## config.mk

```make
export PLATFORM = ihp-sg13g2
export DESIGN_NAME = text_console_flat
export DESIGN_NICKNAME = d
export VERILOG_FILES = /design/src/rtl/text_console_if.sv /design/src/rtl/text_console.sv /design/src/flat_wrapper.sv
export SDC_FILE = /design/constraint.sdc
export NUM_CORES = 1
export LEC_CHECK = 0
export ABC_CLOCK_PERIOD_IN_PS = 4700
export CAP_MARGIN = 20
export CORE_MARGIN = 20
export CORE_UTILIZATION = 45
export DETAILED_ROUTE_END_ITERATION = 8
export DONT_BUFFER_PORTS = 1
export PLACE_DENSITY = 0.6
export SLEW_MARGIN = 20
export SYNTH_ARGS = -nofsm -noshare
export SYNTH_HDL_FRONTEND = slang
export SYNTH_SLANG_ARGS = --single-unit
```

## constraint.sdc

```tcl
create_clock -name clk_25mhz -period 4.7 [get_ports clk_25mhz]
set_clock_uncertainty 0.1 [all_clocks]
set_input_delay 0.94 -clock clk_25mhz [delete_from_list [all_inputs] [get_ports clk_25mhz]]
set_output_delay 0.94 -clock clk_25mhz [all_outputs]
set_load 0.02 [all_outputs]
```

## src/rtl/text_console_if.sv

```systemverilog
// Byte-stream input handshake plus single-byte screen RAM write bus.
// Combinational bundle only, so it adds no latency of its own.
// Backpressure: ch_ready_o gates the byte stream, and ack_i stalls the bus.
interface text_console_if;
    logic [7:0]  ch_i;
    logic        ch_valid_i;
    logic        ch_ready_o;
    logic [12:0] adr_o;
    logic [31:0] dat_o;
    logic [3:0]  sel_o;
    logic        we_o;
    logic        stb_o;
    logic        ack_i;

    // The console side: consumes bytes and masters the RAM bus.
    modport master (
        input  ch_i, ch_valid_i, ack_i,
        output ch_ready_o, adr_o, dat_o, sel_o, we_o, stb_o
    );

    // The environment side: byte source and video RAM slave.
    modport slave (
        output ch_i, ch_valid_i, ack_i,
        input  ch_ready_o, adr_o, dat_o, sel_o, we_o, stb_o
    );
endinterface

```

## src/rtl/text_console.sv

```systemverilog
// Text console: turns a byte stream into cursor-tracked screen RAM writes.
// Latency: a printable byte is accepted at N, stb at N+1, ready again at N+2 with a zero-wait slave.
// Backpressure: ready is low outside IDLE; every bus write is held until ack_i.
module text_console #(
    parameter int          COLS  = 80,
    parameter int          ROWS  = 60,
    parameter logic [7:0]  BLANK = 8'h00
) (
    input  logic           clk_25mhz,
    input  logic           rst,
    text_console_if.master bus,
    output logic [6:0]     cur_col_o,
    output logic [5:0]     cur_row_o,
    output logic           busy_o
);
    typedef enum logic [1:0] {IDLE, PUT, CLR_LINE, CLR_SCREEN} state_t;

    localparam logic [6:0]  COL_LAST    = 7'(COLS - 1);
    localparam logic [5:0]  ROW_LAST    = 6'(ROWS - 1);
    localparam logic [12:0] LINE_LAST   = 13'(COLS - 1);
    localparam logic [12:0] SCREEN_LAST = 13'(ROWS * COLS - 1);

    state_t      state_q, state_d;
    logic [6:0]  col_q, col_d;
    logic [5:0]  row_q, row_d;
    logic [12:0] adr_q, adr_d;
    logic [7:0]  byte_q, byte_d;
    logic        bs_q, bs_d;      // current PUT is a backspace blank
    logic [12:0] cnt_q, cnt_d;    // cells already cleared in a clear run

    logic        stb;
    logic        ack;
    logic        accept;
    logic [5:0]  next_row;
    logic [12:0] cur_base;
    logic [12:0] next_base;

    // Bus request is simply "not idle" so an async reset drops it at once.
    assign stb      = (state_q != IDLE);
    assign ack      = stb && bus.ack_i;
    assign accept   = bus.ch_valid_i && (state_q == IDLE);
    assign next_row = (row_q == ROW_LAST) ? 6'd0 : row_q + 6'd1;
    assign cur_base  = 13'(row_q) * 13'(COLS);
    assign next_base = 13'(next_row) * 13'(COLS);

    assign bus.ch_ready_o = (state_q == IDLE);
    assign bus.stb_o      = stb;
    assign bus.we_o       = stb;
    assign bus.adr_o      = adr_q;
    assign bus.dat_o      = {24'h0, byte_q};
    assign bus.sel_o      = 4'b0001;
    assign cur_col_o      = col_q;
    assign cur_row_o      = row_q;
    assign busy_o         = stb;

    // Next-state and datapath decode: byte commands in IDLE, write sequencing elsewhere.
    always_comb begin
        state_d = state_q;
        col_d   = col_q;
        row_d   = row_q;
        adr_d   = adr_q;
        byte_d  = byte_q;
        bs_d    = bs_q;
        cnt_d   = cnt_q;
        unique case (state_q)
            IDLE: begin
                if (accept) begin
                    unique case (bus.ch_i)
                        8'h0D: col_d = 7'd0;
                        8'h0A: begin
                            row_d   = next_row;
                            adr_d   = next_base;
                            byte_d  = BLANK;
                            cnt_d   = 13'd0;
                            state_d = CLR_LINE;
                        end
                        8'h08: begin
                            if (col_q != 7'd0) begin
                                col_d   = col_q - 7'd1;
                                adr_d   = cur_base + 13'(col_q) - 13'd1;
                                byte_d  = BLANK;
                                bs_d    = 1'b1;
                                state_d = PUT;
                            end
                        end
                        8'h0C: begin
                            col_d   = 7'd0;
                            row_d   = 6'd0;
                            adr_d   = 13'd0;
                            byte_d  = BLANK;
                            cnt_d   = 13'd0;
                            state_d = CLR_SCREEN;
                        end
                        default: begin
                            adr_d   = cur_base + 13'(col_q);
                            byte_d  = bus.ch_i;
                            bs_d    = 1'b0;
                            state_d = PUT;
                        end
                    endcase
                end
            end
            PUT: begin
                if (ack) begin
                    if (bs_q) begin
                        state_d = IDLE;
                    end else if (col_q == COL_LAST) begin
                        // Wrapping onto a new line clears that line before more text lands.
                        col_d   = 7'd0;
                        row_d   = next_row;
                        adr_d   = next_base;
                        byte_d  = BLANK;
                        cnt_d   = 13'd0;
                        state_d = CLR_LINE;
                    end else begin
                        col_d   = col_q + 7'd1;
                        state_d = IDLE;
                    end
                end
            end
            CLR_LINE: begin
                if (ack) begin
                    if (cnt_q == LINE_LAST) begin
                        state_d = IDLE;
                    end else begin
                        cnt_d = cnt_q + 13'd1;
                        adr_d = adr_q + 13'd1;
                    end
                end
            end
            CLR_SCREEN: begin
                if (ack) begin
                    if (cnt_q == SCREEN_LAST) begin
                        state_d = IDLE;
                    end else begin
                        cnt_d = cnt_q + 13'd1;
                        adr_d = adr_q + 13'd1;
                    end
                end
            end
            default: state_d = IDLE;
        endcase
    end

    // State and datapath registers; reset abandons any write in progress.
    always_ff @(posedge clk_25mhz or posedge rst) begin
        if (rst) begin
            state_q <= IDLE;
            col_q   <= 7'd0;
            row_q   <= 6'd0;
            adr_q   <= 13'd0;
            byte_q  <= 8'h00;
            bs_q    <= 1'b0;
            cnt_q   <= 13'd0;
        end else begin
            state_q <= state_d;
            col_q   <= col_d;
            row_q   <= row_d;
            adr_q   <= adr_d;
            byte_q  <= byte_d;
            bs_q    <= bs_d;
            cnt_q   <= cnt_d;
        end
    end
endmodule

```

## src/flat_wrapper.sv

```systemverilog
// flat-port wrapper written by rule: the top's interface ports become plain ports
module text_console_flat 
#(
    parameter int          COLS  = 80,
    parameter int          ROWS  = 60,
    parameter logic [7:0]  BLANK = 8'h00
)
  (clk_25mhz, rst, cur_col_o, cur_row_o, busy_o, bus_ch_i, bus_ch_valid_i, bus_ack_i, bus_ch_ready_o, bus_adr_o, bus_dat_o, bus_sel_o, bus_we_o, bus_stb_o);
  text_console_if bus_i ();
  input  logic clk_25mhz;
  input  logic rst;
  output logic [6:0] cur_col_o;
  output logic [5:0] cur_row_o;
  output logic busy_o;
  input wire logic [$bits(bus_i.ch_i)-1:0] bus_ch_i;
  input wire logic [$bits(bus_i.ch_valid_i)-1:0] bus_ch_valid_i;
  input wire logic [$bits(bus_i.ack_i)-1:0] bus_ack_i;
  output wire logic [$bits(bus_i.ch_ready_o)-1:0] bus_ch_ready_o;
  output wire logic [$bits(bus_i.adr_o)-1:0] bus_adr_o;
  output wire logic [$bits(bus_i.dat_o)-1:0] bus_dat_o;
  output wire logic [$bits(bus_i.sel_o)-1:0] bus_sel_o;
  output wire logic [$bits(bus_i.we_o)-1:0] bus_we_o;
  output wire logic [$bits(bus_i.stb_o)-1:0] bus_stb_o;
  assign bus_i.ch_i = bus_ch_i;
  assign bus_i.ch_valid_i = bus_ch_valid_i;
  assign bus_i.ack_i = bus_ack_i;
  assign bus_ch_ready_o = bus_i.ch_ready_o;
  assign bus_adr_o = bus_i.adr_o;
  assign bus_dat_o = bus_i.dat_o;
  assign bus_sel_o = bus_i.sel_o;
  assign bus_we_o = bus_i.we_o;
  assign bus_stb_o = bus_i.stb_o;
  text_console #(.COLS(COLS), .ROWS(ROWS), .BLANK(BLANK)) u_core (.clk_25mhz(clk_25mhz), .rst(rst), .bus(bus_i), .cur_col_o(cur_col_o), .cur_row_o(cur_row_o), .busy_o(busy_o));
endmodule
```

==> Yosys cells after proc, flatten, opt, wreduce, memory -nomap -nowiden <==
Cells that the tools add are included.
{ "word_totals": {"ff_bits": 50, "in_bits": 12, "elab_cells": 115} }
{ "op_classes": {"bitwise": 1, "muxes": 55, "n_eq_ne": 27, "reduce_logical": 16, "mul": 2, "add_sub_neg": 7} }
{ "ops": {"columns": ["op", "n"], "rows": [
  ["13-bit two-way mux", 18],
  ["13-bit case mux with 4 select lines", 3],
  ["8-bit two-way mux", 5],
  ["7-bit two-way mux", 5],
  ["8-bit by 4-bit == test with 1-bit output (second input constant)", 4],
  ["6-bit two-way mux", 5],
  ["7-bit case mux with 2 select lines", 2],
  ["13-bit by 1-bit adder with 13-bit output (second input constant)", 2],
  ["6-bit case mux with 2 select lines", 2],
  ["8-bit case mux with 3 select lines", 1],
  ["6-bit by 3-bit multiplier with 9-bit output (second input constant)", 2],
  ["2-bit two-way mux", 9],
  ["2-bit by 1-bit inequality test with 1-bit output (second input constant)", 8],
  ["2-bit case mux with 4 select lines", 2],
  ["8-bit case mux with 2 select lines", 1],
  ["13-bit by 7-bit adder with 13-bit output", 1],
  ["13-bit == test (second input constant)", 1],
  ["13-bit by 7-bit == test with 1-bit output (second input constant)", 1],
  ["13-bit by 1-bit subtractor with 13-bit output (second input constant)", 1],
  ["6-bit AND reduction", 2],
  ["2-bit inequality test (second input constant)", 5],
  ["10-bit AND reduction", 1],
  ["9-bit AND reduction", 1],
  ["8-bit AND reduction", 1],
  ["other kinds (20)", 25]
]} }

==> Longest topological paths before layout <==
Gate-level depths: netlist of the first run.
{ "depth": {"ltp_word": 7, "mapped_depth": 12} }

==> Worst setup path before layout of the first run <==
No wires, ideal clock.
{ "synth_timing": {"kind": "in2reg", "startpoint": "in bus_ch_i[2]", "endpoint": "reg u_core.adr_q[11] (netlist: u_core.bus.adr_o[11])", "path_slack_ps": 2385, "setup_time_ps": 130, "stages": 10, "arrival_ps": 2086, "n_path_buf": 3, "path_cell_list": "buf_1 -> or3_1 -> nor4_2 -> and2_1 -> buf_4 -> buf_8 -> nand3_1 -> o21ai_1 -> a221oi_1 -> o21ai_1"} }
{ "synth_between": {"elab_chain_len": 4, "word_cells_on_any_way": 10} }
{ "synth_rtl": {"columns": ["element", "line", "source"], "rows": [
  ["start, declared", "flat_wrapper.sv:15", "input wire logic [$bits(bus_i.ch_i)-1:0] bus_ch_i;"],
  ["8-bit by 4-bit == test with 1-bit output", "text_console.sv:68", "unique case (bus.ch_i)"],
  ["13-bit case mux with 4 select lines", "text_console.sv:68", null],
  ["13-bit two-way mux", "text_console.sv:67", "if (accept) begin"],
  ["13-bit case mux with 4 select lines", "text_console.sv:65", "unique case (state_q)"],
  ["end signal, assigned", "text_console.sv:159", "adr_q <= adr_d;"],
  ["end, declared", "text_console.sv:26", "logic [12:0] adr_q, adr_d;"]
]} }
Parallel ways exist; a longest one is shown, timed or not. The select of a mux whose other input is x is not followed.
A chain may end at the register's enable or synchronous reset.

==> Worst setup path in the final report of the first run <==
{ "layout_timing": {"startpoint": "in bus_ch_i[6]", "endpoint": "reg u_core.cnt_q[11]"} }
{ "layout_between": {"elab_chain_len": 4, "word_cells_on_any_way": 5} }
{ "layout_rtl": {"columns": ["element", "line", "source"], "rows": [
  ["8-bit by 4-bit == test with 1-bit output", "text_console.sv:68", null],
  ["2-bit OR reduction (no source line) *", null, null],
  ["2-bit inequality test (no source line) *", null, null],
  ["9-bit AND reduction (no source line) *", null, null],
  ["end signal, assigned", "text_console.sv:162", "cnt_q <= cnt_d;"],
  ["end, declared", "text_console.sv:29", "logic [12:0] cnt_q, cnt_d;"]
]} }
Every way passes the cells marked *; elsewhere a longest branch is shown, timed or not.

==> impl_results.html, run 1 <==
<table>
<tr><th>Metric</th><th>Value</th></tr>
<tr><th colspan="2">STA</th></tr>
<tr><td>Maximum clock frequency</td><td>0.393 GHz</td></tr>
<tr><td>Aggregate negative setup slack</td><td>0 ns</td></tr>
<tr><td>Post-route clock period utilization</td><td>0.542</td></tr>
<tr><td>Count of endpoints failing hold in the final timing report</td><td>0</td></tr>
<tr><td>Max_slew headroom</td><td>0.852</td></tr>
<tr><td>Final setup viols</td><td>0</td></tr>
<tr><td>Max-fanout violation count</td><td>0</td></tr>
<tr><td>Min setup slack post-route</td><td>2.15 ns</td></tr>
<tr><td>Transition time at the pin with the least slew margin</td><td>0.372 ns</td></tr>
<tr><td>Unrepaired setup endpoints after global routing</td><td>no</td></tr>
<tr><td>Final critical-path required period</td><td>2.55 ns</td></tr>
<tr><td>Pins over their slew limit</td><td>0</td></tr>
<tr><th colspan="2">Die</th></tr>
<tr><td>Number of rows in the core area</td><td>35</td></tr>
<tr><td>CORE AREA</td><td>0.0179 mm2</td></tr>
<tr><td>Horizontal extent of the die</td><td>176 um</td></tr>
<tr><td>Total Die Area</td><td>0.0310 mm2</td></tr>
<tr><td>Number of tap cells inserted</td><td>0</td></tr>
<tr><td>Initial Utilization</td><td>0.464</td></tr>
<tr><td>I/O pins</td><td>78</td></tr>
<tr><td>Die extent in y</td><td>176 um</td></tr>
<tr><th colspan="2">Power</th></tr>
<tr><td>Pwr dens</td><td>275 mW/mm2</td></tr>
<tr><td>Leak pwr</td><td>621 nW</td></tr>
<tr><td>Part of the total power dissipated in the clock network</td><td>0.078</td></tr>
<tr><td>Net switching power</td><td>0.00101 W</td></tr>
<tr><td>Share of total power in sequential cells</td><td>0.434</td></tr>
<tr><td>Worst vdd rail ir drop</td><td>5.21 mV</td></tr>
<tr><td>Net Sw Frac</td><td>0.447</td></tr>
<tr><td>Internal power summed over all cells</td><td>0.00125 W</td></tr>
<tr><td>Combinational share of power</td><td>0.489</td></tr>
<tr><th colspan="2">Critical path</th></tr>
<tr><td>Worst Path Arrival</td><td>2.55 ns</td></tr>
<tr><td>Sort of element at the start of the critical path</td><td>primary input</td></tr>
<tr><td>Max FO, Critical Path</td><td>8</td></tr>
<tr><td>Beginning of the critical path</td><td>bus_ch_i[6]</td></tr>
<tr><td>Required time at the endpoint of the critical path</td><td>4.70 ns</td></tr>
<tr><td>Destination of the critical timing path</td><td>u_core.cnt_q[11]</td></tr>
<tr><td>Worst Reg-to-Reg Cells</td><td>11</td></tr>
<tr><td>Worst Path Class, Setup</td><td>in -&gt; reg</td></tr>
<tr><td>Reg-to-reg critical path startpoint</td><td>u_core.state_q[0]</td></tr>
<tr><td>RR Endpoint</td><td>u_core.bus.adr_o[4]</td></tr>
<tr><td>R2R Setup Slk</td><td>2.42 ns</td></tr>
<tr><td>Element type at the critical path end</td><td>flop</td></tr>
<tr><th colspan="2">Clock network</th></tr>
<tr><td>PostCTS Resize Cnt</td><td>0</td></tr>
<tr><td>Post-CTS Setup Repair Bufs</td><td>0</td></tr>
<tr><td>Clock-pin transition on the worst setup and hold timing paths</td><td>0.05 ns</td></tr>
<tr><td>Insertion delay to the later sink of the worst-skew pair</td><td>0.24 ns</td></tr>
<tr><td># hold bufs at CTS</td><td>0</td></tr>
<tr><td>Buffer depth of the longest clock path</td><td>2</td></tr>
<tr><td>Total number of clock tree sinks</td><td>50</td></tr>
<tr><td>Number of buffers added by the clock tree synthesis step</td><td>9</td></tr>
<tr><td>Clk root buf</td><td>buf_4</td></tr>
<tr><td>Clock tree from TritonCTS</td><td>built</td></tr>
<tr><td>CTS H-Tree Depth</td><td>3</td></tr>
<tr><th colspan="2">Placement</th></tr>
<tr><td>Post-DP HPWL</td><td>14800 um</td></tr>
<tr><td>Setup WS pre-CTS</td><td>1.93 ns</td></tr>
<tr><td>Post-DP Area</td><td>0.00806 mm2</td></tr>
<tr><td># port buffers</td><td>0</td></tr>
<tr><td>Gpl congestion</td><td>0.547</td></tr>
<tr><th colspan="2">Synth</th></tr>
<tr><td>Average size of a mapped cell</td><td>12.3 um2</td></tr>
<tr><td>Gate count after technology mapping</td><td>675</td></tr>
<tr><td>Unique masters post-synth</td><td>39</td></tr>
<tr><td>Yosys warning total</td><td>1</td></tr>
<tr><td>Post-Syn Area</td><td>0.00832 mm2</td></tr>
<tr><td>Register bit total from synthesis</td><td>50</td></tr>
<tr><td>Flip-flop cell with the highest count after synthesis</td><td>dfrbpq_1</td></tr>
<tr><td>Register area share after synthesis</td><td>0.295</td></tr>
<tr><th colspan="2">GRT</th></tr>
<tr><td>GR Metal4 Demand/Resource</td><td>0</td></tr>
<tr><td>Metal2 usage</td><td>0.197</td></tr>
<tr><td>Number of antenna violations at the first check in global routing</td><td>0</td></tr>
<tr><td>Busiest layer in global routing</td><td>Metal2</td></tr>
<tr><td>Metal3 global-route usage</td><td>0.130</td></tr>
<tr><td>GRT Residual Overflow</td><td>0</td></tr>
<tr><td>Total global-route track usage</td><td>0.0796</td></tr>
<tr><td>Global-route wire length before repair</td><td>28800 um</td></tr>
<tr><td>Vias in the first global route</td><td>4357</td></tr>
<tr><td>Maximum number of pins on one net before global-route repair</td><td>9</td></tr>
<tr><th colspan="2">Routing</th></tr>
<tr><td>DRT antenna net count</td><td>0</td></tr>
<tr><td>Vias per Instance</td><td>6.86</td></tr>
<tr><td>Pre-Repair DR Iteration Count</td><td>4</td></tr>
<tr><td>Vias</td><td>4672</td></tr>
<tr><td>Routed length per instance</td><td>27.3 um</td></tr>
<tr><td>Remaining DRCs</td><td>0</td></tr>
<tr><td>Post-detailed-routing wire length</td><td>18600 um</td></tr>
<tr><td>Drt first-iter violations</td><td>279</td></tr>
<tr><th colspan="2">Status</th></tr>
<tr><td>Result of the run</td><td>finished, final reports clean</td></tr>
<tr><th colspan="2">Layout</th></tr>
<tr><td>Share of layout cells above drive strength 1</td><td>0.0308</td></tr>
<tr><td>Number of diodes</td><td>0</td></tr>
<tr><td>Layout Area Growth over Synthesis</td><td>-1.13%</td></tr>
<tr><td>Final Net Count</td><td>689</td></tr>
<tr><td>Number of fill cells</td><td>1149</td></tr>
<tr><td>Final standard cell area without fillers</td><td>0.00822 mm2</td></tr>
<tr><th colspan="2">Job</th></tr>
<tr><td>Max-cap violations</td><td>0</td></tr>
<tr><th colspan="2">Worst hold path</th></tr>
<tr><td>Class of the worst hold path</td><td>reg -&gt; reg</td></tr>
</table>
==> cell usage in the layout (no fill, tap or decap), types with 4 or more instances in the layout <==
cell type and count:
a21o_1 17, a21oi_1 49, a221oi_1 9, a22oi_1 18
and2_1 18, and3_1 4, and4_1 6, buf_1 58
buf_4 9, dfrbpq_1 50, inv_1 29, mux2_1 6
nand2_1 75, nand2b_1 15, nand3_1 35, nand3b_1 4
nand4_1 17, nor2_1 56, nor2b_1 4, nor3_1 26
nor4_1 12, o21ai_1 95, or2_1 4, or3_1 5
or4_1 5, tielo 27, xnor2_1 8, xor2_1 7
==> flip-flops by register name, summed over array words and instances (netlist names) <==
signal and flops:
u_core.cur_col_o 7, u_core.byte_q 8, u_core.cnt_q 13, u_core.bs_q 1, u_core.bus.adr_o 13, u_core.state_q 2
u_core.cur_row_o 6
==> layer usage <==
| layer | vias up | routed length [um] | share of wire |
|---|---|---|---|
| Metal4 | 4 | 735 | 0.040 |
| Metal1 | 2346 | - | - |
| Metal5 | - | 37 | 0.0020 |
| Metal2 | 2174 | 9220 | 0.50 |
| Metal3 | 148 | 8590 | 0.46 |
==> kinds of logic (layout without fill, tap and decap cells) <==
| group | after synthesis | in the layout | synth area share |
|---|---|---|---|
| AOI/OAI and AO/OA | 189 | 189 | 0.224 |
| xor gates and xnor gates | 15 | 15 | 0.0262 |
| buffers and inverters | 118 | 98 | 0.121 |
| DFF | 50 | 50 | 0.295 |
| muxes | 6 | 6 | 0.0131 |
| other | 2 | 28 | 0.00175 |
| and+or+nand+nor | 295 | 295 | 0.319 |
==> Yosys cell counts (17+ instances only) <==
cell      number  area share
a21o_1        17       0.026
nand2_1       75       0.065
dfrbpq_1      50        0.29
inv_1         23       0.015
buf_2         17       0.019
buf_1         66       0.058
a22oi_1       18       0.023
a21oi_1       49       0.053
o21ai_1       95        0.10
and2_1        18       0.020
nor3_1        26       0.028
nand3_1       35       0.038
nor2_1        56       0.049
nand4_1       17       0.022
==> power groups by stage <==
stage	combinational (W)	clock, W	sequential (W)
floorplan	0.000924	0	0.000939
global placement	0.00108	0	0.000991
detailed placement	0.00109	0	0.000994
CTS	0.00110	0.000182	0.000986
global route	0.00123	0.000198	0.00100
finish	0.00111	0.000176	0.000982
==> metrics by stage <==
| step | instances | total power [W] | hold slack [ns] | util |
|---|---|---|---|---|
| global route | 681 | 0.00243 | 0.251 | 0.459 |
| detailed placement | 666 | 0.00208 | 0.204 | 0.450 |
| floorplan | 701 | 0.00186 | 0.171 | - |
| CTS | 681 | 0.00226 | 0.219 | 0.459 |
| finish | 681 | 0.00226 | 0.222 | 0.459 |
| global placement | 666 | 0.00207 | 0.201 | 0.450 |
==> worst max-delay path, stage by stage <==
cell,delay (ns)
nor4_2,0.25
and4_1,0.29
nor2_1,0.11
nor2_1,0.16
nand2_1,0.21
buf_1,0.17
buf_1,0.16
nor3_1,0.12
a21oi_1,0.05
o21ai_1,0.08
==> final cells by class <==
| type | instances | area (um2) | area share |
|---|---|---|---|
| Timing Repair Buffer | 58 | 421 | 0.0512 |
| Inverter | 25 | 140 | 0.0170 |
| Sequential cell | 50 | 2450 | 0.298 |
| Multi-Input combinational cell | 505 | 4840 | 0.589 |
| Clock buffer | 9 | 131 | 0.0159 |
| Tie cell | 28 | 203 | 0.0247 |
| Clock inverter | 6 | 32.7 | 0.00397 |
==> how the worst min path moves through the flow <==
| stage | depth (start not counted) | end | start | slack, ns |
|---|---|---|---|---|
| after floorplan | 2 | u_core.bs_q | u_core.bs_q | 0.17 |
| after global placement | 2 | u_core.bs_q | u_core.bs_q | 0.20 |
| after detailed placement | 2 | u_core.bs_q | u_core.bs_q | 0.20 |
| after CTS | 2 | u_core.bs_q | u_core.bs_q | 0.22 |
| after global routing | 2 | u_core.bs_q | u_core.bs_q | 0.25 |
| final | 2 | u_core.bs_q | u_core.bs_q | 0.22 |
Note: power is estimated with default switching activity, not from simulation.
==> run 2, diff against run 1 <==
--- a/config.mk
+++ b/config.mk
@@ -5,7 +5,7 @@
 export SDC_FILE = /design/constraint.sdc
 export NUM_CORES = 1
 export LEC_CHECK = 0
-export ABC_CLOCK_PERIOD_IN_PS = 4700
+export ABC_CLOCK_PERIOD_IN_PS = 2700
 export CAP_MARGIN = 20
 export CORE_MARGIN = 20
 export CORE_UTILIZATION = 45
==> constraint.sdc (replaced) <==
create_clock -name clk_25mhz -period 2.7 [get_ports clk_25mhz]
set_clock_uncertainty 0.1 [all_clocks]
set_input_delay 0.54 -clock clk_25mhz [delete_from_list [all_inputs] [get_ports clk_25mhz]]
set_output_delay 0.54 -clock clk_25mhz [all_outputs]
set_load 0.02 [all_outputs]
==> run 2 against run 1 <==
Against the previous run:
- sequential power increased by 75%
- sequential cell count unchanged
- die area unchanged
- sequential share of layout area decreased by 0.14 points
- largest cell class unchanged
- largest power group unchanged
- highest routed layer unchanged
==> impl_results.html, run 2 (synthesis gave the netlist of run 1 again) <==
<table>
<tr><th>Metric</th><th>Value</th></tr>
<tr><th colspan="2">Status</th></tr>
<tr><td>Result of the run</td><td>finished, final reports clean</td></tr>
<tr><th colspan="2">Die</th></tr>
<tr><td>I/O pins</td><td>78</td></tr>
<tr><td>Number of tap cells inserted</td><td>0</td></tr>
<tr><td>Horizontal extent of the die</td><td>176 um</td></tr>
<tr><td>Total Die Area</td><td>0.0310 mm2</td></tr>
<tr><td>Initial Utilization</td><td>0.464</td></tr>
<tr><td>Number of rows in the core area</td><td>35</td></tr>
<tr><td>Die extent in y</td><td>176 um</td></tr>
<tr><td>CORE AREA</td><td>0.0179 mm2</td></tr>
<tr><th colspan="2">STA</th></tr>
<tr><td>Pins over their slew limit</td><td>0</td></tr>
<tr><td>Final setup viols</td><td>0</td></tr>
<tr><td>Min setup slack post-route</td><td>0.501 ns</td></tr>
<tr><td>Final critical-path required period</td><td>2.20 ns</td></tr>
<tr><td>Post-route clock period utilization</td><td>0.814</td></tr>
<tr><td>Aggregate negative setup slack</td><td>0 ns</td></tr>
<tr><td>Maximum clock frequency</td><td>0.455 GHz</td></tr>
<tr><td>Worst hold slack across all endpoints</td><td>0.213 ns</td></tr>
<tr><td>Max_slew headroom</td><td>0.849</td></tr>
<tr><td>Count of endpoints failing hold in the final timing report</td><td>0</td></tr>
<tr><td>Transition time at the pin with the least slew margin</td><td>0.379 ns</td></tr>
<tr><td>Max-fanout violation count</td><td>0</td></tr>
<tr><td>Unrepaired setup endpoints after global routing</td><td>no</td></tr>
<tr><th colspan="2">Critical path</th></tr>
<tr><td>Element type at the critical path end</td><td>flop</td></tr>
<tr><td>Top cell by count, worst path</td><td>o21ai_1</td></tr>
<tr><td>Destination of the critical timing path</td><td>u_core.bus.adr_o[11]</td></tr>
<tr><td>Worst Path Class, Setup</td><td>reg -&gt; reg</td></tr>
<tr><td>Critical Path, Cell by Cell</td><td>buf_1 -&gt; nor2_1 -&gt; o21ai_1 -&gt; a21o_1 -&gt; nand4_1 -&gt; nor3_1 -&gt; mux2_1 -&gt; a221oi_1 -&gt; o21ai_1</td></tr>
<tr><td>Slowest CP cell</td><td>nand4_1</td></tr>
<tr><td>Reg-to-reg critical path startpoint</td><td>u_core.cur_row_o[1]</td></tr>
<tr><td>Beginning of the critical path</td><td>u_core.cur_row_o[1]</td></tr>
<tr><td>Number of buffer and inverter instances along the worst setup path</td><td>1</td></tr>
<tr><td>Crit. path cell count</td><td>9</td></tr>
<tr><td>RR Endpoint</td><td>u_core.bus.adr_o[11]</td></tr>
<tr><td>Worst Reg-to-Reg Cells</td><td>9</td></tr>
<tr><td>Max FO, Critical Path</td><td>8</td></tr>
<tr><td>Delay of the slowest critical-path stage</td><td>0.33 ns</td></tr>
<tr><td>Sort of element at the start of the critical path</td><td>flop</td></tr>
<tr><td>R2R Setup Slk</td><td>0.50 ns</td></tr>
<tr><td>Crit-path leading delay family</td><td>simple AND/OR/NAND/NOR gates</td></tr>
<tr><td>Worst Path Arrival</td><td>2.21 ns</td></tr>
<tr><td>Required time at the endpoint of the critical path</td><td>2.71 ns</td></tr>
<tr><th colspan="2">Routing</th></tr>
<tr><td>Post-detailed-routing wire length</td><td>18600 um</td></tr>
<tr><td>Vias per Instance</td><td>6.80</td></tr>
<tr><td>Routed length per instance</td><td>27.0 um</td></tr>
<tr><td>Sum of Metal4 wire segment lengths after detailed routing</td><td>835 um</td></tr>
<tr><td>Drt first-iter violations</td><td>322</td></tr>
<tr><td>Remaining DRCs</td><td>0</td></tr>
<tr><td>Pre-Repair DR Iteration Count</td><td>5</td></tr>
<tr><td>Vias</td><td>4666</td></tr>
<tr><td>DRT antenna net count</td><td>0</td></tr>
<tr><td>Wire length on Metal3</td><td>8550 um</td></tr>
<tr><td>Max layer used</td><td>Metal5</td></tr>
<tr><td>Detailed-routing wirelength on Metal2</td><td>9140 um</td></tr>
<tr><th colspan="2">Layout</th></tr>
<tr><td>Share of layout cells above drive strength 1</td><td>0.0321</td></tr>
<tr><td>Post-layout util</td><td>0.461</td></tr>
<tr><td>Highest-count cells in the layout ignoring fill and taps</td><td>95 x o21ai_1, 75 x nand2_1, 62 x buf_1</td></tr>
<tr><td>Number of diodes</td><td>0</td></tr>
<tr><td>Final standard cell area without fillers</td><td>0.00826 mm2</td></tr>
<tr><td>Final Net Count</td><td>694</td></tr>
<tr><td>Number of fill cells</td><td>1121</td></tr>
<tr><td>Layout Area Growth over Synthesis</td><td>-0.676%</td></tr>
<tr><td>Most common cell after layout, fill and taps aside</td><td>o21ai_1</td></tr>
<tr><th colspan="2">Power</th></tr>
<tr><td>Worst vdd rail ir drop</td><td>9.52 mV</td></tr>
<tr><td>Pwr dens</td><td>478 mW/mm2</td></tr>
<tr><td>Leak pwr</td><td>627 nW</td></tr>
<tr><th colspan="2">Clock network</th></tr>
<tr><td># hold bufs at CTS</td><td>0</td></tr>
<tr><td>Buffer depth of the longest clock path</td><td>2</td></tr>
<tr><td>Insertion delay to the later sink of the worst-skew pair</td><td>0.23 ns</td></tr>
<tr><td>Clock-pin transition on the worst setup and hold timing paths</td><td>0.06 ns</td></tr>
<tr><td>Clk root buf</td><td>buf_4</td></tr>
<tr><td>Total number of clock tree sinks</td><td>50</td></tr>
<tr><td>Clock tree from TritonCTS</td><td>built</td></tr>
<tr><td>Number of buffers added by the clock tree synthesis step</td><td>9</td></tr>
<tr><td>PostCTS Resize Cnt</td><td>0</td></tr>
<tr><td>Post-CTS Setup Repair Bufs</td><td>0</td></tr>
<tr><td>CTS H-Tree Depth</td><td>3</td></tr>
<tr><th colspan="2">Placement</th></tr>
<tr><td>Setup WS pre-CTS</td><td>0.447 ns</td></tr>
<tr><td># port buffers</td><td>0</td></tr>
<tr><td>Post-DP Area</td><td>0.00810 mm2</td></tr>
<tr><td>Post-DP HPWL</td><td>14800 um</td></tr>
<tr><td>Gpl congestion</td><td>0.549</td></tr>
<tr><th colspan="2">GRT</th></tr>
<tr><td>Global-route wire length before repair</td><td>29100 um</td></tr>
<tr><td>Total global-route track usage</td><td>0.0800</td></tr>
<tr><td>Vias in the first global route</td><td>4503</td></tr>
<tr><td>GRT Residual Overflow</td><td>0</td></tr>
<tr><td>Number of antenna violations at the first check in global routing</td><td>0</td></tr>
<tr><td>Maximum number of pins on one net before global-route repair</td><td>9</td></tr>
<tr><th colspan="2">Job</th></tr>
<tr><td>Max-cap violations</td><td>0</td></tr>
<tr><th colspan="2">Worst hold path</th></tr>
<tr><td>Class of the worst hold path</td><td>reg -&gt; reg</td></tr>
</table>
-- run 2: final cells by class --
| cell class | instances | area [um2] | area share |
|---|---|---|---|
| clock buffer | 9 | 131 | 0.0158 |
| clock inverter | 6 | 32.7 | 0.00395 |
| inverter | 25 | 140 | 0.0169 |
| multi-input combinational | 505 | 4840 | 0.587 |
| sequential | 50 | 2450 | 0.297 |
| tie | 28 | 203 | 0.0246 |
| timing repair buffer | 63 | 459 | 0.0556 |
-- run 2: worst reg2reg max path, stage by stage, from the launching register on --
cell	delay, ns
dfrbpq_1	0.28
buf_1	0.21
nor2_1	0.10
o21ai_1	0.13
a21o_1	0.19
nand4_1	0.33
nor3_1	0.28
mux2_1	0.22
a221oi_1	0.16
o21ai_1	0.08
-- run 2: metrics by stage --
step / power, W / cells
6_report: 0.00395 / 686
5_1_grt: 0.00425 / 686
4_1_cts: 0.00396 / 686
3_5_place_dp: 0.00364 / 671
3_3_place_gp: 0.00360 / 671
2_1_floorplan: 0.00324 / 701
-- run 2: worst min path at each step --
stage	startpoint	end	slack, ns	cells past startpoint
after floorplan	u_core.bs_q	u_core.bs_q	0.17	2
after global placement	u_core.bs_q	u_core.bs_q	0.20	2
after detailed placement	u_core.bs_q	u_core.bs_q	0.20	2
after CTS	u_core.bs_q	u_core.bs_q	0.22	2
after global routing	u_core.cnt_q[3]	u_core.cnt_q[3]	0.25	2
final	u_core.bs_q	u_core.bs_q	0.21	2
-- run 2: report_power, final --
part,switching [W],internal [W]
Clock,0.000183,0.000130
Sequential,0.000317,0.00140
Combinational,0.00126,0.000665
-- run 2: metal layers --
layer | vias to the layer above | GRT usage
Metal5 | - | 0
Metal2 | 2146 | 0.195
Metal1 | 2352 | -
Metal3 | 166 | 0.132
Metal4 | 2 | 0.00103
==> run 3, diff against run 2 <==
--- a/config.mk
+++ b/config.mk
@@ -5,13 +5,14 @@
 export SDC_FILE = /design/constraint.sdc
 export NUM_CORES = 1
 export LEC_CHECK = 0
-export ABC_CLOCK_PERIOD_IN_PS = 2700
+export ABC_AREA = 1
+export ABC_CLOCK_PERIOD_IN_PS = 2300
 export CAP_MARGIN = 20
 export CORE_MARGIN = 20
 export CORE_UTILIZATION = 45
 export DETAILED_ROUTE_END_ITERATION = 8
 export DONT_BUFFER_PORTS = 1
-export PLACE_DENSITY = 0.6
+export PLACE_DENSITY = 0.61
 export SLEW_MARGIN = 20
 export SYNTH_ARGS = -nofsm -noshare
 export SYNTH_HDL_FRONTEND = slang
==> constraint.sdc (replaced) <==
create_clock -name clk_25mhz -period 2.3 [get_ports clk_25mhz]
set_clock_uncertainty 0.1 [all_clocks]
set_input_delay 0.46 -clock clk_25mhz [delete_from_list [all_inputs] [get_ports clk_25mhz]]
set_output_delay 0.46 -clock clk_25mhz [all_outputs]
set_load 0.02 [all_outputs]
==> run 3 against run 2 <==
Against the previous run:
- final cell count fell by 11%
- count of clock-buffer cells in the layout did not move
- routed wire length fell by 21%
- non-clock buffer count shrank 32
- register-to-register slack worse by 0.23 ns
- power rose by 8.3%
==> impl_results.html, run 3 <==
<table>
<tr><th>Metric</th><th>Value</th></tr>
<tr><th colspan="2">Status</th></tr>
<tr><td>Result of the run</td><td>finished, final reports clean</td></tr>
<tr><th colspan="2">Synth</th></tr>
<tr><td>Yosys warning total</td><td>1</td></tr>
<tr><td>Flip-flop cell with the highest count after synthesis</td><td>dfrbpq_1</td></tr>
<tr><td>Gate count after technology mapping</td><td>591</td></tr>
<tr><td>Register area share after synthesis</td><td>0.336</td></tr>
<tr><td>Count leader, synth</td><td>nand2_1</td></tr>
<tr><td>Most common library cells after synthesis</td><td>89 x nand2_1, 79 x inv_1, 54 x nor2_1</td></tr>
<tr><td>Post-Syn Area</td><td>0.00728 mm2</td></tr>
<tr><td>Average size of a mapped cell</td><td>12.3 um2</td></tr>
<tr><td>Unique masters post-synth</td><td>35</td></tr>
<tr><td>Most area-hungry cell type in the Yosys netlist</td><td>dfrbpq_1</td></tr>
<tr><td>Portion of synthesized cell area occupied by the leading cell type</td><td>0.336</td></tr>
<tr><td>Register bit total from synthesis</td><td>50</td></tr>
<tr><td>Top cells by area in the synthesized netlist</td><td>dfrbpq_1 34%, nand2_1 8.9%, a21oi_1 6.2%</td></tr>
<tr><th colspan="2">Routing</th></tr>
<tr><td>Detailed-routing wirelength on Metal2</td><td>7300 um</td></tr>
<tr><td>Remaining DRCs</td><td>0</td></tr>
<tr><td>Post-detailed-routing wire length</td><td>14700 um</td></tr>
<tr><td>Wire length on Metal3</td><td>7150 um</td></tr>
<tr><td>Sum of Metal4 wire segment lengths after detailed routing</td><td>247 um</td></tr>
<tr><td>Vias</td><td>3638</td></tr>
<tr><td>Routed length per instance</td><td>24.0 um</td></tr>
<tr><td>Pre-Repair DR Iteration Count</td><td>4</td></tr>
<tr><td>Vias per Instance</td><td>5.95</td></tr>
<tr><td>Drt first-iter violations</td><td>153</td></tr>
<tr><td>DRT antenna net count</td><td>0</td></tr>
<tr><th colspan="2">Job</th></tr>
<tr><td>Max-cap violations</td><td>0</td></tr>
<tr><th colspan="2">Critical path</th></tr>
<tr><td>Worst Path Class, Setup</td><td>reg -&gt; reg</td></tr>
<tr><td>Element type at the critical path end</td><td>flop</td></tr>
<tr><td>Required time at the endpoint of the critical path</td><td>2.30 ns</td></tr>
<tr><td>Sort of element at the start of the critical path</td><td>flop</td></tr>
<tr><td>Max FO, Critical Path</td><td>8</td></tr>
<tr><td>Worst Path Arrival</td><td>2.03 ns</td></tr>
<tr><th colspan="2">Clock network</th></tr>
<tr><td>Clock tree from TritonCTS</td><td>built</td></tr>
<tr><td>PostCTS Resize Cnt</td><td>0</td></tr>
<tr><td>Number of buffers added by the clock tree synthesis step</td><td>9</td></tr>
<tr><td># hold bufs at CTS</td><td>0</td></tr>
<tr><td>Buffer depth of the longest clock path</td><td>2</td></tr>
<tr><td>Clk root buf</td><td>buf_4</td></tr>
<tr><td>CTS H-Tree Depth</td><td>3</td></tr>
<tr><td>Total number of clock tree sinks</td><td>50</td></tr>
<tr><td>Clock-pin transition on the worst setup and hold timing paths</td><td>0.06 ns</td></tr>
<tr><td>Insertion delay to the later sink of the worst-skew pair</td><td>0.24 ns</td></tr>
<tr><td>Post-CTS Setup Repair Bufs</td><td>0</td></tr>
<tr><th colspan="2">GRT</th></tr>
<tr><td>Vias in the first global route</td><td>3667</td></tr>
<tr><td>Number of antenna violations at the first check in global routing</td><td>0</td></tr>
<tr><td>GRT Residual Overflow</td><td>0</td></tr>
<tr><td>Total global-route track usage</td><td>0.0712</td></tr>
<tr><td>Global-route wire length before repair</td><td>23300 um</td></tr>
<tr><td>Maximum number of pins on one net before global-route repair</td><td>9</td></tr>
<tr><th colspan="2">Layout</th></tr>
<tr><td>Total area of multi-input combinational cells</td><td>0.00374 mm2</td></tr>
<tr><td>Number of fill cells</td><td>965</td></tr>
<tr><td>Register area</td><td>0.00245 mm2</td></tr>
<tr><td>Most common cell after layout, fill and taps aside</td><td>nand2_1</td></tr>
<tr><td>Number of diodes</td><td>0</td></tr>
<tr><td>Share of layout cells above drive strength 1</td><td>0.103</td></tr>
<tr><td>Highest-count cells in the layout ignoring fill and taps</td><td>89 x nand2_1, 85 x inv_1, 54 x nor2_1</td></tr>
<tr><td>Layout Area Growth over Synthesis</td><td>0.0249%</td></tr>
<tr><td>Final Net Count</td><td>619</td></tr>
<tr><th colspan="2">STA</th></tr>
<tr><td>Final critical-path required period</td><td>2.03 ns</td></tr>
<tr><td>Final setup viols</td><td>0</td></tr>
<tr><td>Count of endpoints failing hold in the final timing report</td><td>0</td></tr>
<tr><td>Unrepaired setup endpoints after global routing</td><td>no</td></tr>
<tr><td>Maximum clock frequency</td><td>0.493 GHz</td></tr>
<tr><td>Pins over their slew limit</td><td>0</td></tr>
<tr><td>Transition time at the pin with the least slew margin</td><td>0.297 ns</td></tr>
<tr><td>Post-route clock period utilization</td><td>0.881</td></tr>
<tr><td>Aggregate negative setup slack</td><td>0 ns</td></tr>
<tr><td>Max_slew headroom</td><td>0.882</td></tr>
<tr><td>Max-fanout violation count</td><td>0</td></tr>
<tr><th colspan="2">Worst hold path</th></tr>
<tr><td>Class of the worst hold path</td><td>reg -&gt; reg</td></tr>
<tr><th colspan="2">Die</th></tr>
<tr><td>Horizontal extent of the die</td><td>167 um</td></tr>
<tr><td>Number of tap cells inserted</td><td>0</td></tr>
<tr><td>Total Die Area</td><td>0.0280 mm2</td></tr>
<tr><td>I/O pins</td><td>78</td></tr>
<tr><td>CORE AREA</td><td>0.0153 mm2</td></tr>
<tr><td>Number of rows in the core area</td><td>32</td></tr>
<tr><td>Die extent in y</td><td>167 um</td></tr>
<tr><td>Initial Utilization</td><td>0.475</td></tr>
<tr><th colspan="2">Power</th></tr>
<tr><td>Pwr dens</td><td>587 mW/mm2</td></tr>
<tr><td>Total chip power</td><td>0.00428 W</td></tr>
<tr><td>Worst vdd rail ir drop</td><td>8.94 mV</td></tr>
<tr><td>Leak pwr</td><td>520 nW</td></tr>
<tr><th colspan="2">Placement</th></tr>
<tr><td>Gpl congestion</td><td>0.519</td></tr>
<tr><td>Post-DP HPWL</td><td>12200 um</td></tr>
<tr><td># port buffers</td><td>0</td></tr>
</table>
==> run 3: cell count changes in the layout (fill, tap and decap cells not counted), moves of 13 or more <==
cell | previous run | this run
a21o_1 | 17 | 3
and2_1 | 18 | 3
buf_1 | 62 | 28
inv_1 | 29 | 85
nand2_1 | 75 | 89
nand2_2 | 2 | 16
nand4_1 | 17 | 4
nor2_2 | 2 | 16
nor3_1 | 26 | 13
o21ai_1 | 95 | 48
xnor2_1 | 8 | 24
==> run 3: cell type report <==
class / count / share of cell area
Tie cell: 28 / 0.0279
Clock inverter: 6 / 0.00448
Clock buffer: 9 / 0.0179
Sequential cell: 50 / 0.336
Inverter: 86 / 0.0665
Multi-Input combinational cell: 401 / 0.513
Timing Repair Buffer: 31 / 0.0344
==> run 3: per-layer routing <==
layer | global-route usage | vias to the layer above | share of wire
Metal1 | - | 1911 | -
Metal5 | 0 | - | 0
Metal3 | 0.123 | 42 | 0.49
Metal4 | 0 | 0 | 0.017
Metal2 | 0.166 | 1685 | 0.50
==> run 3: worst max-delay path, stage by stage, from the launching register on <==
cell and delay, ns:
dfrbpq_1 0.26, inv_1 0.13, nand2_2 0.10, nor2_2 0.11
inv_2 0.05, nor2_1 0.12, nand2_1 0.13, nor2_2 0.13
nand2_2 0.07, o21ai_1 0.08, nand2_1 0.11, nor2b_2 0.14
inv_4 0.06, buf_1 0.17, a221oi_1 0.07, a21oi_1 0.08
==> run 3: stage by stage <==
| step | worst slack, ns | cell area (um2) | hold slack (ns) | utilization | cells |
|---|---|---|---|---|---|
| 5_1_grt | 0.0901 | 7290 | 0.222 | 0.475 | 611 |
| 3_5_place_dp | 0.278 | 7120 | 0.182 | 0.465 | 596 |
| 4_1_cts | 0.285 | 7290 | 0.198 | 0.475 | 611 |
| 2_1_floorplan | 0.536 | 7470 | 0.164 | - | 617 |
| 6_report | 0.273 | 7290 | 0.198 | 0.475 | 611 |
| 3_3_place_gp | 0.352 | 7120 | 0.177 | 0.465 | 596 |
==> run 3: worst paths after layout <==
kind | from | end | slack, ns | cells past startpoint
worst max-delay path | u_core.cur_col_o[2] | u_core.bus.adr_o[1] | 0.27 | 15
worst min-delay path | u_core.cnt_q[1] | u_core.cnt_q[1] | 0.20 | 2
worst max register to register | u_core.cur_col_o[2] | u_core.bus.adr_o[1] | 0.27 | 15
worst min register to register | u_core.cnt_q[1] | u_core.cnt_q[1] | 0.20 | 2
max in group asynchronous | rst | u_core.cnt_q[6] | 1.18 | 3
min in group asynchronous | rst | u_core.bus.adr_o[7] | 0.46 | 1
==> run 3: where the power goes <==
| group | internal, W | switching [W] |
|---|---|---|
| Sequential | 0.00161 | 0.000349 |
| Combinational | 0.000694 | 0.00126 |
| Clock | 0.000153 | 0.000211 |
==> run 3: cells by family after synthesis <==
| family | share of synthesized area |
|---|---|
| buffers and inverters | 0.149 |
| AND/OR/NAND/NOR | 0.304 |
| XOR/XNOR | 0.0538 |
| flip-flops | 0.336 |
| other | 0.00199 |
| AO/OA/AOI/OAI | 0.155 |
